`src/rtl/store_buffer_pkg.sv`:
```
// Shared types and sizing for the store buffer: entry layout, default depth, word-address helpers.
package store_buffer_pkg;

  localparam int unsigned SB_DEPTH = 4;
  localparam int unsigned SB_PTR_W = 2;
  localparam int unsigned ADDR_W   = 32;
  localparam int unsigned DATA_W   = 32;
  localparam int unsigned WORD_W   = 30;

  typedef struct packed {
    logic [WORD_W-1:0] word_addr;
    logic [DATA_W-1:0] data;
    logic [ADDR_W-1:0] pc;
  } sb_entry_t;

  // Word address of a byte address (byte offset bits dropped).
  function automatic logic [WORD_W-1:0] word_of(input logic [ADDR_W-1:0] addr);
    return addr[ADDR_W-1:2];
  endfunction

  // Byte address of a word address.
  function automatic logic [ADDR_W-1:0] byte_of(input logic [WORD_W-1:0] word);
    return {word, 2'b00};
  endfunction

endpackage

```
`src/rtl/sb_fwd_match.sv`:
```
// Combinational load-forwarding lookup: scans valid entries oldest to youngest so the
// youngest matching store wins.
module sb_fwd_match
  import store_buffer_pkg::*;
#(
  parameter int unsigned DEPTH = SB_DEPTH,
  parameter int unsigned PTR_W = SB_PTR_W
) (
  input  sb_entry_t         entries [DEPTH],
  input  logic [PTR_W-1:0]  head,
  input  logic [PTR_W:0]    count,
  input  logic [WORD_W-1:0] ld_word,
  output logic              hit,
  output logic [DATA_W-1:0] data
);

  localparam int unsigned CNT_W = PTR_W + 1;

  logic [PTR_W-1:0] idx;
  logic             unused_pc;

  // Later (younger) matches overwrite earlier ones.
  always_comb begin
    hit  = 1'b0;
    data = '0;
    idx  = '0;
    for (int unsigned i = 0; i < DEPTH; i++) begin
      idx = head + PTR_W'(i);
      if ((CNT_W'(i) < count) && (entries[idx].word_addr == ld_word)) begin
        hit  = 1'b1;
        data = entries[idx].data;
      end
    end
  end

  // PC field travels with the entry but plays no part in matching.
  always_comb begin
    unused_pc = 1'b0;
    for (int unsigned i = 0; i < DEPTH; i++) begin
      unused_pc = unused_pc ^ (^entries[i].pc);
    end
  end

endmodule

```
`src/rtl/store_buffer.sv`:
```
// Word-granular store buffer: queues CPU stores, drains them in order to DM when the port
// is free, and forwards the youngest pending store to matching loads.
module store_buffer
  import store_buffer_pkg::*;
#(
  parameter int unsigned DEPTH = SB_DEPTH,
  parameter int unsigned PTR_W = SB_PTR_W
) (
  input  logic        clk,
  input  logic        reset,
  input  logic        st_valid,
  input  logic [31:0] st_addr,
  input  logic [31:0] st_data,
  input  logic [31:0] st_pc,
  input  logic        ld_valid,
  input  logic [31:0] ld_addr,
  output logic        stall,
  output logic [31:0] ld_data,
  output logic        fwd_hit,
  output logic        empty,
  output logic        dm_wr,
  output logic [31:0] dm_addr,
  output logic [31:0] dm_wd,
  output logic [31:0] dm_pc,
  input  logic [31:0] dm_rdata
);

  localparam int unsigned CNT_W = PTR_W + 1;

  sb_entry_t          entries [DEPTH];
  logic [PTR_W-1:0]   head;
  logic [PTR_W-1:0]   tail;
  logic [CNT_W-1:0]   count;

  logic               full;
  logic               drain;
  logic               accept;
  logic               match_hit;
  logic [DATA_W-1:0]  match_data;
  logic               unused_st_offset;

  // Loads own the DM port; a full buffer still accepts when its head drains this cycle.
  assign full    = (count == CNT_W'(DEPTH));
  assign drain   = (count != '0) & ~ld_valid;
  assign accept  = st_valid & (~full | drain);
  assign stall   = st_valid & ~accept;
  assign empty   = (count == '0);

  assign dm_wr   = drain;
  assign dm_addr = ld_valid ? ld_addr : byte_of(entries[head].word_addr);
  assign dm_wd   = entries[head].data;
  assign dm_pc   = entries[head].pc;

  assign unused_st_offset = ^st_addr[1:0];

  sb_fwd_match #(
    .DEPTH (DEPTH),
    .PTR_W (PTR_W)
  ) u_fwd (
    .entries (entries),
    .head    (head),
    .count   (count),
    .ld_word (word_of(ld_addr)),
    .hit     (match_hit),
    .data    (match_data)
  );

  assign fwd_hit = ld_valid & match_hit;
  assign ld_data = fwd_hit ? match_data : dm_rdata;

  // Pointer and occupancy state; reset discards everything pending.
  always_ff @(posedge clk or posedge reset) begin
    if (reset) begin
      head  <= '0;
      tail  <= '0;
      count <= '0;
    end else begin
      if (accept) tail <= tail + PTR_W'(1);
      if (drain)  head <= head + PTR_W'(1);
      count <= count + CNT_W'(accept) - CNT_W'(drain);
    end
  end

  // Entry payload needs no reset: only slots inside [head, head+count) are ever observed.
  always_ff @(posedge clk) begin
    if (accept) begin
      entries[tail] <= '{word_addr: word_of(st_addr), data: st_data, pc: st_pc};
    end
  end

endmodule

```
`config.mk`:
```
export PLATFORM = asap7
export DESIGN_NAME = store_buffer
export DESIGN_NICKNAME = d
export VERILOG_FILES = /design/src/rtl/store_buffer_pkg.sv /design/src/rtl/sb_fwd_match.sv /design/src/rtl/store_buffer.sv
export SDC_FILE = /design/constraint.sdc
export NUM_CORES = 1
export LEC_CHECK = 0
export BUFFER_PORTS_ARGS = -buffer_cell BUFx4_ASAP7_75t_R
export CAP_MARGIN = 40
export CORE_MARGIN = 0.5
export CORE_UTILIZATION = 40
export CORNER = WC
export CTS_CLUSTER_DIAMETER = 50
export CTS_CLUSTER_SIZE = 20
export DETAILED_ROUTE_END_ITERATION = 10
export GPL_TIMING_DRIVEN = 0
export MAX_ROUTING_LAYER = M5
export PLACE_DENSITY_LB_ADDON = 0.08
export SYNTH_ARGS = -nofsm -noshare
export SYNTH_HDL_FRONTEND = slang
export SYNTH_HIERARCHICAL = 1
export SYNTH_MINIMUM_KEEP_SIZE = 0
export SYNTH_SLANG_ARGS = --single-unit
```
`constraint.sdc`:
```
# times in ps, capacitances in fF
create_clock -name clk -period 950 [get_ports clk]
set_clock_uncertainty 5 [all_clocks]
set_input_delay 95 -clock clk [delete_from_list [all_inputs] [get_ports clk]]
set_output_delay 95 -clock clk [all_outputs]
set_load 5 [all_outputs]
```
# Word-level counts from Yosys, hierarchy flattened
# Cells that the tools add are included.
# op_classes
muxes	25
n_reduce_logical	7
n_bitwise	13
order_cmp	10
n_addsub	6
eq_ne	5
# ops
operator	n
$mux 94	9
$bmux 94 s2	4
$bwmux 376	1
$mux 32	6
$demux 94 s2	1
$eq 30x30->1	4
$ge 3x3->1 const B	5
$not 2->3	5
$lt 1x3->1 const A	2
$lt 2x3->1 const A	2
$logic_and 1x1->1	5
$add 2x1->2 const B	2
$add 2x2->2 const B	2
$and 1x1->1	4
$mux 1	4
$add 3x1->3	1
$eq 3x3->1 const B	1
$logic_not 3->1	1
$lt 3x1->1 const B	1
$not 1->1	3
$reduce_bool 3->1	1
$sub 3x1->3	1
$or 1x1->1	1
# totals
wordCells	81
output_inout_bits	132
regBits	383

# Logic depth before layout (Yosys ltp)
# Gate-level depths: netlist of run 1.
# depth
depth_word	12
depth_mapped	19
depth_no_buf	12

# By module
# The synthesis of run 1 kept the hierarchy.
# by_module_without_submodules
module	area_each_um2	n_inst	cells_each	seq_area_each_um2
store_buffer	276.160	1	2287	112.295
sb_fwd_match	165.483	1	1725	0.000

# Least setup slack after synthesis of run 1
# Ideal clock, no wire load.
# synth_timing
path_type	register -> output
from	register head[0]
to	output port ld_data[21]
t_arrival_ps	908.2
setup_slack_ps	-58.2
stages_incl_launch_ff	19
path_buffers	6
required_ps	850.0
path_cell_list	DFFASRHQNx1 > BUFx3 > BUFx2 > BUFx2 > INVx1 > INVx2 > BUFx2 > BUFx2 > OA211x2 > AO21x1 > NAND2x1 > AND3x1 > AND4x1 > AND4x1 > OR2x2 > AO221x1 > NAND2x1 > BUFx2 > AO21x1
# synth_between
elab_chain_len	12
elab_cells_between_ends	37
classes_between	add/sub (3); eq/ne (4); mux (21); bitwise (5); reduce/logical (4)
# synth_lines
element	line_no	source
start, declared	store_buffer.sv:31	logic [PTR_W-1:0] head;
start signal, assigned	store_buffer.sv:79	if (drain) head <= head + PTR_W'(1);
$add 2x1->2 / $not 2->3 (equally long branches)	sb_fwd_match.sv:28, sb_fwd_match.sv:29	
$not 2->3 (implied by the code) / $bmux 94 s2 (equally long branches)	sb_fwd_match.sv:29	if ((CNT_W'(i) < count) && (entries[idx].word_addr == ld_word)) begin
$bmux 94 s2 / $mux 94 (equally long branches)	sb_fwd_match.sv:29, sb_fwd_match.sv:31	
$mux 94, on equally long branches	sb_fwd_match.sv:29, sb_fwd_match.sv:31	
$mux 94 (implied by the code) / $eq 30x30->1 (equally long branches)	sb_fwd_match.sv:31, sb_fwd_match.sv:29	
$eq 30x30->1 / $logic_and 1x1->1 (equally long branches)	sb_fwd_match.sv:29	
$logic_and 1x1->1 / $mux 1 (equally long branches)	sb_fwd_match.sv:29	
$mux 1 (2 in series)	sb_fwd_match.sv:29	
$mux 1 *	sb_fwd_match.sv:29	
via match_hit	store_buffer.sv:38	logic match_hit;
$and 1x1->1 *	store_buffer.sv:68	assign fwd_hit = ld_valid & match_hit;
$mux 32 *	store_buffer.sv:69	assign ld_data = fwd_hit ? match_data : dm_rdata;
end, declared	store_buffer.sv:18	output logic [31:0] ld_data,
# The timed path passes the listed nets; every way through them passes the cells marked *. The select of a mux whose other input is x is not followed.

# Worst setup path in the final report of run 1
# layout_timing
from	register head[1]
to	output port ld_data[0]
# layout_between
elab_cells_between_ends	37
classes_between	add/sub (3); eq/ne (4); mux (21); bitwise (5); reduce/logical (4)
# layout_lines
element	line_no	source
$add 2x1->2 / $not 2->3 (equally long branches)	sb_fwd_match.sv:28, sb_fwd_match.sv:29, sb_fwd_match.sv:31	
$not 2->3 (implied by the code) / $bmux 94 s2 (equally long branches)	sb_fwd_match.sv:29, sb_fwd_match.sv:31	
$bmux 94 s2 / $mux 94 (equally long branches)	sb_fwd_match.sv:29, sb_fwd_match.sv:31	
$mux 94, on equally long branches	sb_fwd_match.sv:29, sb_fwd_match.sv:31	
$mux 94 (implied by the code) / $eq 30x30->1 (equally long branches)	sb_fwd_match.sv:31, sb_fwd_match.sv:29	
$eq 30x30->1 / $logic_and 1x1->1 (equally long branches)	sb_fwd_match.sv:29	
$logic_and 1x1->1 / $mux 32 (equally long branches)	sb_fwd_match.sv:29	
$mux 32 (2 in series)	sb_fwd_match.sv:29	
$mux 32 *	sb_fwd_match.sv:29	
via match_data[0]	store_buffer.sv:39	logic [DATA_W-1:0] match_data;
$mux 32 *	store_buffer.sv:69	
# Marks and branches as above.

==> flow_metrics.py, run 1 <==
metrics = {
    "status": {
        "status": "finished, violations left",
        "violations": "negative setup slack",
    },
    "finish": {
        "drive_gt1_frac": 0.3881,
        "nNetsFinal": 4615,
        "syn_to_final_growth_pct": 15.58,
        "final_cells": 4758,
        "antenna_cells": 0,
    },
    "cts": {
        "clock_latency_ps": 145,
        "cts.sinks": 383,
        "cts_buffer_depth": 3,
        "h-tree-depth": 1,
        "numCtsBuffers": 23,
        "cts_tree": "done",
        "clk_pin_slew_ps": 24,
        "cts_root_buf": "BUFx8",
    },
    "pwr": {
        "p_leak_uw": 6.351,
        "vdd_drop_max_uv": 3110,
        "pwr_density_cell_nw_per_um2": 7782,
    },
    "sta": {
        "tightest_slew_ps": 137.6,
        "finalCriticalPeriod_ps": 1152,
        "fin_tns_setup_ps": -6402,
        "finalMaxSlewViolations": 0,
        "layout_worst_path_cycle_share": 1.213,
        "finalWorstSetupSlack_ps": -202.4,
        "rsz0062_at_grt": "yes",
        "hold_violations": 0,
        "slew_headroom": 0.5700,
        "setup_viol": 33,
        "clock.fmax_ghz": 0.8678,
    },
    "floorplanning": {
        "start_util": 0.4038,
        "dieArea_sq_um": 1168,
        "die_h_um": 34.18,
        "rows": 122,
        "pin_count": 296,
        "die_w_um": 34.18,
        "core_area_sq_um": 1090,
    },
    "setup_path": {
        "critPathKind": "flip-flop to output pin",
        "critPathSlowestCell": "DFFASRHQNx1",
        "cp_slowest_stage_delay_ps": 113,
        "path_buf_inv": 6,
        "path_delay_family": "simple AND/OR/NAND/NOR gates",
        "cp.required_ps": 850,
        "cp-end-kind": "output pin",
        "cp_max_fo": 7,
        "arrival_ps": 1052,
        "timing.critical_path.mode_cell": "BUFx12f",
        "path_cells": "INVx2 > BUFx12f > BUFx12f > BUFx12f > AND2x4 > AOI21x1 > AO32x1 > OR5x1 > OR3x1 > OR4x2 > BUFx6f > OA211x2 > OA21x2 > OA22x2 > AND3x2 > AO21x2 > BUFx6f",
        "crit_path_start_kind": "flip-flop",
    },
    "job": {
        "drv_cap": 0,
    },
    "global_routing": {
        "grt_max_degree": 22,
        "grt_pass1_wl_um": 23100,
        "grt_use_total": 0.2180,
        "grt_pass1_vias": 34410,
        "overflow": 0,
    },
    "yosys": {
        "syn_area_sq_um": 440.2,
        "synth_cells": 3980,
        "synth.avg_cell_area_sq_um": 0.1106,
        "yosys_warnings": 33,
    },
    "detailed_routing": {
        "vias": 40290,
        "post-route-drc-count": 0,
        "drt_first_pass_iters": 5,
        "detail_route.wl_per_cell_um": 3.553,
        "first_iter_violations": 940,
        "postRouteWirelength_um": 16910,
        "viasPerCell": 8.467,
        "drtAntennaViolNets": 0,
    },
    "place": {
        "dp.cells": 4584,
        "dp_hpwl_um": 12510,
        "gp_congestion": 0.8341,
        "io_buffer_count": 292,
    },
    "hold_path": {
        "timing.hold.worst.class": "primary input to flip-flop",
    },
}
==> sequential cells by signal (all words and copies together), names as in the netlist <==
name,flops
entries,376
count,3
tail,2
head,2
==> worst register-to-register path: stages, from the launching register on <==
cell,delay (ps)
DFFASRHQNx1,132
INVx2,53
AND4x2,94
NOR2x2,42
BUFx6f,46
BUFx4f,59
OA21x2,48
==> cell usage in the layout, fill, tap and decap left out, types with 51 or more instances in the layout <==
master    instances
OR3x1           133
BUFx3            80
INVx1           462
OA211x2         232
AND2x2          141
AND3x1          202
AO21x1          631
DFFHQNx1        376
OAI21x1          51
AOI21x1         151
BUFx6f           81
BUFx2           317
NAND2x1         304
NOR2x1          266
AO21x2          102
OA21x2          262
BUFx4           261
==> per-stage QoR <==
stage | hold WS (ps) | instance area, sq um | total power (uW) | util | setup slack (ps)
after CTS | 5.000 | 507.4 | 3912 | 0.4654 | -199.4
after global routing | 5.933 | 508.8 | 4059 | 0.4666 | -216.1
after floorplan | 84.51 | 441.0 | 2985 | - | 1.733
after global placement | 94.82 | 479.8 | 3555 | 0.4400 | -365.6
final | 14.02 | 508.8 | 3960 | 0.4666 | -202.4
after detailed placement | 94.87 | 479.8 | 3557 | 0.4400 | -361.2
==> where the power goes <==
part	switching (uW)	total, uW	internal, uW
clock	139	267	127
combinational	1510	2830	1320
sequential	130	863	732
total	1780	3960	2180
==> layout make-up <==
| type | count | area [sq um] |
|---|---|---|
| fill | 6189 | 581.6 |
| multi-input combinational | 2754 | 274.7 |
| sequential | 383 | 112.3 |
| timing repair buffer | 442 | 43.84 |
| buffer | 370 | 39.82 |
| inverter | 469 | 20.97 |
| tap | 306 | 8.923 |
| clock buffer | 25 | 7.086 |
| clock inverter | 2 | 0.8456 |
| tie | 7 | 0.3062 |
==> what timing repair did <==
item | CTS | global route
pin swaps | 26 | 21
gates resized for setup | 276 | 35
hold buffers | 97 | 0
setup endpoints to repair | 33 | 33
cloned | 15 | 2
setup buffers | 33 | 3
hold endpoints to repair | 206 | 0
==> metal layers <==
metal	part of all wire	vias to the layer above	routed length, um	global-route usage
M5	0.030	0	510	0.03026
M1	-	14490	-	-
M4	0.13	404	2115	0.05876
M7	0	-	0	-
M6	0	0	0	-
M3	0.46	3127	7770	0.3312
M2	0.38	22270	6508	0.3968
==> path summary, 6_finish.rpt <==
kind | from | to | slack [ps] | cells after the start
setup / recovery | head[1]$_DFFE_PP0P_ | ld_data[0] | -202 | 17
hold / removal | st_addr[29] | entries[373]$_DFFE_PP_ | 14 | 3
setup reg to reg | count[2]$_DFF_PP0_ | entries[52]$_DFFE_PP_ | 457 | 6
hold reg to reg | entries[16]$_DFFE_PP_ | entries[16]$_DFFE_PP_ | 95 | 2
max in group asynchronous | reset | head[0]$_DFFE_PP0P_ | 868 | 4
min in group asynchronous | reset | tail[1]$_DFFE_PP0P_ | 33 | 4
Note: power is estimated with default switching activity, not from simulation.
==> inputs of run 2 (changes only) <==
Settings changed: ABC_AREA set to 1, SYNTH_HIERARCHICAL 1 to unset, SYNTH_MINIMUM_KEEP_SIZE 0 to unset.
==> flow_metrics.py, run 2 <==
metrics = {
    "cts": {
        "cts_root_buf": "BUFx8",
        "cts_tree": "done",
        "cts_buffer_depth": 3,
        "clock_latency_ps": 142,
        "cts.sinks": 383,
        "clk_pin_slew_ps": 35,
        "h-tree-depth": 1,
        "numCtsBuffers": 23,
    },
    "floorplanning": {
        "die_h_um": 34.59,
        "rows": 124,
        "die_w_um": 34.59,
        "pin_count": 296,
        "start_util": 0.4019,
        "dieArea_sq_um": 1196,
        "core_area_sq_um": 1123,
    },
    "setup_path": {
        "critPathKind": "flip-flop to output pin",
        "crit_path_start_kind": "flip-flop",
        "cp.required_ps": 850,
        "reg2reg_slack_ps": 255,
        "cp_max_fo": 8,
        "arrival_ps": 903,
        "cp-end-kind": "output pin",
    },
    "place": {
        "dp_hpwl_um": 12760,
        "dp.cells": 4678,
        "gp_congestion": 0.7390,
        "io_buffer_count": 266,
    },
    "pwr": {
        "vdd_drop_max_uv": 3171,
        "switching_share": 0.4968,
        "p_leak_uw": 6.331,
        "p_sw_uw": 2306,
        "p_int_uw": 2329,
        "pwr_density_cell_nw_per_um2": 8696,
        "comb_power_share": 0.735,
        "p_seq_frac": 0.208,
        "pwr-share-clk": 0.057,
    },
    "finish": {
        "syn_to_final_growth_pct": 18.27,
        "nNetsFinal": 4744,
        "largest_reg_flops": 376,
        "post-route-util": 0.4754,
        "reg_top3": "entries x376, count x3",
        "top_register": "entries",
        "mostFrequentLayoutCells": "AO21x1, NOR2x1, NAND2x1",
        "antenna_cells": 0,
        "drive_gt1_frac": 0.2711,
        "mostFrequentLayoutCell": "AO21x1",
        "final_cells": 4893,
    },
    "sta": {
        "timing.hold.ws_ps": 14.08,
        "clock.fmax_ghz": 0.9966,
        "rsz0062_at_grt": "yes",
        "layout_worst_path_cycle_share": 1.056,
        "slew_headroom": 0.4722,
        "hold_violations": 0,
        "finalWorstSetupSlack_ps": -53.38,
        "tightest_slew_ps": 168.9,
        "finalMaxSlewViolations": 0,
        "setup_viol": 33,
        "finalCriticalPeriod_ps": 1003,
    },
    "global_routing": {
        "grt_use_total": 0.2197,
        "grt_pass1_vias": 33890,
        "grt_pass1_wl_um": 23600,
        "grt_max_degree": 22,
        "overflow": 0,
    },
    "yosys": {
        "synth_xor_area_frac": 0.008885,
        "synth_top_area_share": 0.2430,
        "synth-simple-area-share": 0.3326,
        "synth_common_cells": "AO21x1, NOR2x1, NAND2x1",
        "synth_cells": 4095,
        "postSynth.asyncResetShare": 0.01828,
        "synth_fa_ha_area_frac": 0.0004523,
        "synth_seq_cells": 383,
        "synth-compound-area-share": 0.3345,
        "ys_seq_area_frac": 0.2489,
        "yosys.cell_types.count": 32,
        "synth.avg_cell_area_sq_um": 0.1102,
        "yosys_warnings": 1,
        "synthFlopType": "DFFHQNx1",
        "yosys.area.top_type": "DFFHQNx1",
        "synth_area_leaders": "DFFHQNx1, AO21x1, NOR2x1",
        "syn_area_sq_um": 451.3,
        "synth_comb_area_leader": "compound AO/OA/AOI/OAI gates",
        "synth_most_common_cell": "AO21x1",
    },
    "detailed_routing": {
        "viasPerCell": 8.165,
        "m3_length_um": 7905,
        "post-route-drc-count": 0,
        "drt_first_pass_iters": 4,
        "wl_m2_um": 7149,
        "detail_route.wl_per_cell_um": 3.548,
        "first_iter_violations": 581,
        "drtAntennaViolNets": 0,
        "postRouteWirelength_um": 17360,
        "dr_wl_m4_um": 2017,
        "vias": 39950,
    },
    "status": {
        "status": "finished, violations left",
        "violations": "negative setup slack",
    },
    "hold_path": {
        "timing.hold.worst.class": "primary input to flip-flop",
    },
    "job": {
        "drv_cap": 0,
    },
}
-- run 2: cell type report --
class / instances / area [sq um]
sequential: 383 / 112.3
clock inverter: 2 / 0.8456
tap: 311 / 9.069
fill: 6520 / 589.0
tie: 7 / 0.3062
timing repair buffer: 455 / 46.34
buffer: 314 / 37.81
multi-input combinational: 3190 / 310.5
inverter: 205 / 9.433
clock buffer: 26 / 7.159
-- run 2: stage by stage --
step	area (sq um)	setup TNS, ps	setup WS [ps]	power (uW)
2_1_floorplan	451.5	0	201.5	3402
3_3_place_gp	487.7	-907.1	-40.28	4043
3_5_place_dp	487.7	-793.9	-36.06	4051
4_1_cts	530.6	-941.9	-36.78	4567
5_1_grt	533.7	-2157	-71.09	4754
6_report	533.7	-1528	-53.38	4641
-- run 2: power by group through the flow --
stage / clock network (uW) / registers, uW / logic, uW
6_report: 264 / 967 / 3410
5_1_grt: 278 / 976 / 3500
4_1_cts: 267 / 958 / 3340
3_5_place_dp: 0 / 967 / 3080
3_3_place_gp: 0 / 968 / 3070
2_1_floorplan: 0 / 922 / 2480
-- run 2: final timing paths --
| kind | start | to | cells after the start |
|---|---|---|---|
| max in group asynchronous | reset | tail[0]$_DFFE_PP0P_ | 4 |
| min in group asynchronous | reset | head[0]$_DFFE_PP0P_ | 4 |
| hold / removal | st_addr[19] | entries[269]$_DFFE_PP_ | 3 |
| setup reg to reg | count[2]$_DFF_PP0_ | entries[74]$_DFFE_PP_ | 9 |
| hold reg to reg | entries[94]$_DFFE_PP_ | entries[94]$_DFFE_PP_ | 2 |
| setup / recovery | head[0]$_DFFE_PP0P_ | ld_data[1] | 21 |
-- run 2: worst max-delay path: stages, from the launching register on --
cell	delay (ps)
DFFASRHQNx1	95
BUFx6f	47
INVx8	33
BUFx12f	39
BUFx12f	30
BUFx2	40
NAND2x1	20
AOI21x1	23
OAI21x1	25
NAND2x1	29
NOR2x1	21
NAND2x1	21
NOR2x1	28
NAND2x2	35
NOR2x2	30
NOR2x1	24
AOI21x1	19
BUFx10	55
BUFx6f	38
NAND2x1	17
OAI21x1	23
BUFx6f	38
-- run 2: kinds of logic (layout without fill, tap and decap cells) --
group / after synthesis / in the layout
compound gates: 1485 / 1485
xor+xnor: 25 / 25
fa+ha+maj: 1 / 1
buf+inv: 521 / 1002
flops: 383 / 383
other cells: 1 / 7
simple gates: 1679 / 1679
-- run 2: metal layers --
layer	GRT usage	up-vias	part of all wire
M7	-	-	0
M6	-	0	0
M5	0.01601	0	0.017
M4	0.04436	273	0.12
M3	0.3291	2872	0.46
M2	0.4326	22510	0.41
M1	-	14300	-
-- run 2: what timing repair did --
item | 4_1_cts | 5_1_grt
pin swaps | 88 | 48
setup endpoints to repair | 65 | 55
setup buffers | 64 | 8
endpoints found under the hold margin | 383 | 0
gates resized for setup | 471 | 51
cloned | 21 | 0
hold buffers | 96 | 0
